[src/rtl/uart_tx_fifo.sv]
// UART transmitter with a small byte FIFO, 8N1 LSB first; baud picked per frame from `choose`.
// Define UART_TX_PARITY_EN to insert an even-parity bit between the data bits and the stop bit.
module uart_tx_fifo #(
  parameter int unsigned CLK_HZ  = 50000000,
  parameter int unsigned FIFO_AW = 2
) (
  input  logic             clk,
  input  logic             rst,
  input  logic [1:0]       choose,
  input  logic [7:0]       tx_data,
  input  logic             tx_valid,
  output logic             tx_ready,
  output logic             tx_out,
  output logic             tx_busy,
  output logic [FIFO_AW:0] fifo_cnt
);

  localparam int unsigned DivSlow = CLK_HZ / 9600;
  localparam int unsigned CntW    = (DivSlow > 1) ? $clog2(DivSlow) : 1;

  // Counters hold DIV-1 so the slowest divisor fits in CntW bits.
  localparam logic [CntW-1:0] Reload9600   = CntW'(CLK_HZ / 9600 - 1);
  localparam logic [CntW-1:0] Reload19200  = CntW'(CLK_HZ / 19200 - 1);
  localparam logic [CntW-1:0] Reload57600  = CntW'(CLK_HZ / 57600 - 1);
  localparam logic [CntW-1:0] Reload115200 = CntW'(CLK_HZ / 115200 - 1);

  localparam logic [FIFO_AW:0] FullCnt = {1'b1, {FIFO_AW{1'b0}}};

`ifdef UART_TX_PARITY_EN
  typedef enum logic [2:0] {StIdle, StStart, StData, StParity, StStop} state_e;
`else
  typedef enum logic [1:0] {StIdle, StStart, StData, StStop} state_e;
`endif

  state_e              state_q, state_d;
  logic [CntW-1:0]     baud_cnt_q, baud_cnt_d;
  logic [CntW-1:0]     reload_q, reload_d, reload_sel;
  logic [7:0]          shift_q, shift_d;
  logic [2:0]          bit_idx_q, bit_idx_d;
  logic                tx_out_q, tx_out_d;
  logic                busy_q;
  logic [7:0]          mem [2**FIFO_AW];
  logic [FIFO_AW-1:0]  wr_ptr_q, rd_ptr_q;
  logic [FIFO_AW:0]    cnt_q;
  logic                push, pop, bit_end, fifo_empty;
`ifdef UART_TX_PARITY_EN
  logic                parity_q, parity_d;
`endif

  assign fifo_empty = (cnt_q == '0);
  assign tx_ready   = (cnt_q != FullCnt);
  assign push       = tx_valid && tx_ready;
  assign bit_end    = (baud_cnt_q == '0);

  assign tx_out   = tx_out_q;
  assign tx_busy  = busy_q;
  assign fifo_cnt = cnt_q;

  always_comb begin
    unique case (choose)
      2'b00: reload_sel = Reload9600;
      2'b01: reload_sel = Reload19200;
      2'b10: reload_sel = Reload57600;
      2'b11: reload_sel = Reload115200;
    endcase
  end

  always_comb begin
    state_d    = state_q;
    baud_cnt_d = baud_cnt_q;
    reload_d   = reload_q;
    shift_d    = shift_q;
    bit_idx_d  = bit_idx_q;
    pop        = 1'b0;
`ifdef UART_TX_PARITY_EN
    parity_d   = parity_q;
`endif
    if (state_q != StIdle) begin
      baud_cnt_d = bit_end ? reload_q : baud_cnt_q - CntW'(1);
    end
    unique case (state_q)
      StIdle: pop = !fifo_empty;
      StStart: begin
        if (bit_end) begin
          state_d   = StData;
          bit_idx_d = '0;
        end
      end
      StData: begin
        if (bit_end) begin
          shift_d   = {1'b0, shift_q[7:1]};
          bit_idx_d = bit_idx_q + 3'd1;
          if (bit_idx_q == 3'd7) begin
`ifdef UART_TX_PARITY_EN
            state_d = StParity;
`else
            state_d = StStop;
`endif
          end
        end
      end
`ifdef UART_TX_PARITY_EN
      StParity: begin
        if (bit_end) state_d = StStop;
      end
`endif
      StStop: begin
        if (bit_end) begin
          state_d = StIdle;
          pop     = !fifo_empty;
        end
      end
      default: state_d = StIdle;
    endcase
    // A pop always starts a frame; the baud code is captured only here.
    if (pop) begin
      state_d    = StStart;
      reload_d   = reload_sel;
      baud_cnt_d = reload_sel;
      shift_d    = mem[rd_ptr_q];
`ifdef UART_TX_PARITY_EN
      parity_d   = ^mem[rd_ptr_q];
`endif
    end
  end

  always_comb begin
    unique case (state_q)
      StStart:  tx_out_d = 1'b0;
      StData:   tx_out_d = shift_q[0];
`ifdef UART_TX_PARITY_EN
      StParity: tx_out_d = parity_q;
`endif
      default:  tx_out_d = 1'b1;
    endcase
  end

  always_ff @(posedge clk) begin
    if (push) mem[wr_ptr_q] <= tx_data;
  end

  always_ff @(posedge clk) begin
    if (rst) begin
      state_q    <= StIdle;
      baud_cnt_q <= '0;
      reload_q   <= '0;
      shift_q    <= '0;
      bit_idx_q  <= '0;
      tx_out_q   <= 1'b1;
      busy_q     <= 1'b0;
      wr_ptr_q   <= '0;
      rd_ptr_q   <= '0;
      cnt_q      <= '0;
`ifdef UART_TX_PARITY_EN
      parity_q   <= 1'b0;
`endif
    end else begin
      state_q    <= state_d;
      baud_cnt_q <= baud_cnt_d;
      reload_q   <= reload_d;
      shift_q    <= shift_d;
      bit_idx_q  <= bit_idx_d;
      tx_out_q   <= tx_out_d;
      busy_q     <= (state_q != StIdle) || !fifo_empty;
`ifdef UART_TX_PARITY_EN
      parity_q   <= parity_d;
`endif
      if (push) wr_ptr_q <= wr_ptr_q + FIFO_AW'(1);
      if (pop)  rd_ptr_q <= rd_ptr_q + FIFO_AW'(1);
      if (push && !pop) begin
        cnt_q <= cnt_q + (FIFO_AW + 1)'(1);
      end else if (pop && !push) begin
        cnt_q <= cnt_q - (FIFO_AW + 1)'(1);
      end
    end
  end

endmodule
[config.mk]
export PLATFORM = asap7
export DESIGN_NAME = uart_tx_fifo
export DESIGN_NICKNAME = d
export VERILOG_FILES = /design/src/rtl/uart_tx_fifo.sv
export SDC_FILE = /design/constraint.sdc
export NUM_CORES = 1
export LEC_CHECK = 0
export BUFFER_PORTS_ARGS = -buffer_cell BUFx3_ASAP7_75t_R
export CAP_MARGIN = 20
export CELL_PAD_IN_SITES_DETAIL_PLACEMENT = 2
export CELL_PAD_IN_SITES_GLOBAL_PLACEMENT = 2
export CORE_MARGIN = 0.5
export CORE_UTILIZATION = 41
export CORNER = TC
export CTS_BUF_LIST = BUFx4_ASAP7_75t_R BUFx8_ASAP7_75t_R BUFx16f_ASAP7_75t_R
export DETAILED_ROUTE_END_ITERATION = 16
export PLACE_DENSITY = 0.84
export REMOVE_ABC_BUFFERS = 1
export SYNTH_ARGS = -nofsm -noshare
export SYNTH_HDL_FRONTEND = slang
export SYNTH_SLANG_ARGS = --single-unit
[constraint.sdc]
# times in ps, capacitances in fF
create_clock -name clk -period 370 [get_ports clk]
set_clock_uncertainty 10 [all_clocks]
set_input_delay 55.5 -clock clk [delete_from_list [all_inputs] [get_ports clk]]
set_output_delay 55.5 -clock clk [all_outputs]
set_load 2 [all_outputs]
==> flow_summary.toml <==
[power_and_ir_drop]
leakagePower_nw = 54.8
p_seq_share_pct = 36.3
p_sw_uw = 487
power_density_mw_per_mm2 = 19700
comb_power_share_pct = 50.4
pwr-share-clk_pct = 13.3
p_int_uw = 809
swShare_pct = 37.6
vdd_drop_max_mv = 3.68

[logic_synthesis]
ys_top_cells_by_area = "DFFHQNx1, AO21x1, OA211x2"
async_reset_ff_share_pct = 0
ys_warn_count = 1
netlist_area_um2 = 60.0
ys_ff_latch = 79
yosys.area.top_type = "DFFHQNx1"
synth_top_cell_area_share_pct = 38.4
synth_top_flop_cell = "DFFHQNx1"
post-synth-top-count-cell = "DFFHQNx1"
netlist_top_cells_count = "DFFHQNx1, AO21x1, INVx1"
avgSynthCellArea_um2 = 0.131
synthCells = 460
ys_types = 34
ys_seq_area_share_pct = 38.4

[clock_network]
cts_buffers = 9
clk_pin_slew_ps = 25
cts_max_level = 3
cts_tree = "built"
clkLatencyLatePin_ps = 65
clockRootBuffer = "BUFx4"
cts_max_path_buffers = 2
clock_sinks = 79

[worst_setup_path]
crit_buf_inv = 0
startpoint_type = "flip-flop"
crit_fanout = 20
worstPathArrival_ps = 375
path_delay_family = "simple AND/OR/NAND/NOR gates"
slowest_stage = "DFFHQNx1"
critical_path.cell_chain = "AND4x1, AO31x2, AND2x2, OR5x1, OA211x2"
worst_setup_path_end_kind = "flip-flop"
worst-setup-path-type = "flip-flop to flip-flop"
worstPathRequired_ps = 413
critPathMaxStageDelay_ps = 71

[placed_design]
dp_hpwl_um = 932
dp_slack_ps = 37.6
gp_congestion = 0.513
numPortBuffers = 18

[grt]
grtUsagem4_pct = 2.03
grt_use_total_pct = 10.1
top_usage_layer = "M2"
overflow = 0
grt_pass1_vias = 4137
grt_use_m3_pct = 21.6
grt_max_degree = 33
grt_pass1_wl_mm = 2.10
use_m2_pct = 22.1

[sta]
tightest_slew_ps = 111
fmax_mhz = 3020
min_period_over_period_pct = 89.6
maxSlewHeadroom_pct = 65.3
setup_violations = 0
fin_ws_ps = 38.5
fin_setup_tns_ps = 0
finalHoldViolCount = 0
rsz0062_at_grt = "no"
slew_violations = 0
period_needed_ps = 331
hold_ws_ps = 11.1

[die]
die_w_um = 13.1
core-area_um2 = 143
rows = 44
num_io_pins = 19
die_h_um = 13.1
die_area_um2 = 172
start_util_pct = 42.0

[drt]
via_count = 4158
wl_per_cell_um = 2.25
drtPass1Iterations = 3
first_iter_violations = 67
ant_nets = 0
remaining_drc_errors = 0
via_per_inst = 7.17
wl_mm = 1.31

[final_layout]
diodes = 0
syn_to_final_growth_pct = 9.40
utilization_pct = 45.9
fin_nets = 500
fillers = 904
drive_gt1_share_pct = 32.5

[worst_hold_path]
hold_class = "input port to flip-flop"

[outcome]
outcome = "finished, final reports clean"

[run]
max_cap_violations = 0
-- registers in the layout, indices dropped and copies added (netlist names), named ones only --
name and cells:
tx_busy 1, wr_ptr_q 2, mem 32, reload_q 10, bit_idx_q 3, fifo_cnt 3, rd_ptr_q 2, state_q 2
tx_out 1, baud_cnt_q 13, shift_q 8
-- kinds of logic after synthesis --
family	after synthesis	synth area share, %
AOI/OAI and AO/OA	146	27.4
xor gates and xnor gates	15	4.01
buffers and inverters	77	7.77
DFF	79	38.4
and+or+nand+nor	143	22.4
-- per-stage QoR --
stage	power, mW	std cells	instance area (um2)
6_report	1.30	580	65.7
5_1_grt	1.34	580	65.7
4_1_cts	1.30	578	65.5
3_5_place_dp	1.13	556	63.3
3_3_place_gp	1.12	556	63.3
2_1_floorplan	1.01	431	57.5
-- cell type report --
class                      instances  area (um2)  area share, %
sequential                        79        23.0           35.1
inverter                          48        2.10           3.20
clock inverter                     4       0.306          0.466
multi-input combinational        304        32.3           49.2
clock buffer                      12        1.52           2.31
tap                               88        2.57           3.91
timing repair buffer              45        3.82           5.82
-- metal layers --
layer  vias up  routed length [um]
M1        1656                   -
M4          27                  72
M2        2341                 517
M7           -                   0
M6           0                   0
M5           0                  32
M3         134                 684
-- worst paths after layout --
| path | startpoint | endpoint | slack (ps) | cells past startpoint |
|---|---|---|---|---|
| min reg2reg | reload_q[6] | reload_q[6] | 46 | 1 |
| min | rst | fifo_cnt[1] | 11 | 2 |
| max reg2reg | baud_cnt_q[2] | fifo_cnt[2] | 39 | 5 |
| max | baud_cnt_q[2] | fifo_cnt[2] | 39 | 5 |
-- cell usage in the layout (no fill, tap or decap), types with 4 or more instances in the layout --
master,Yosys,final
AND2x2,14,14
AND3x1,23,23
AND4x1,17,17
AO21x1,52,52
AO31x2,4,4
AO32x1,4,4
AOI211x1,8,8
AOI21x1,13,13
BUFx2,18,8
BUFx3,6,37
BUFx4,0,10
DFFHQNx1,79,79
INVx1,48,48
NAND2x1,29,29
NOR2x1,31,31
OA211x2,31,31
OA21x2,23,23
OAI22x1,5,5
OR2x2,6,6
OR3x1,12,12
XNOR2x2,13,13
-- power by group through the flow --
stage          registers, mW  logic, mW  clock network [mW]
5_1_grt                0.477      0.684               0.184
4_1_cts                0.471      0.654               0.175
2_1_floorplan          0.494      0.520                   0
6_report               0.470      0.654               0.173
3_3_place_gp           0.480      0.638                   0
3_5_place_dp           0.483      0.650                   0
-- repair_timing --
| action | 4_1_cts | 5_1_grt |
|---|---|---|
| hold buffers | 6 | 2 |
| setup buffers | 0 | 0 |
| endpoints found under the hold margin | 15 | 6 |
| resized for setup | 0 | 0 |
(Power assumes the default switching activity.)
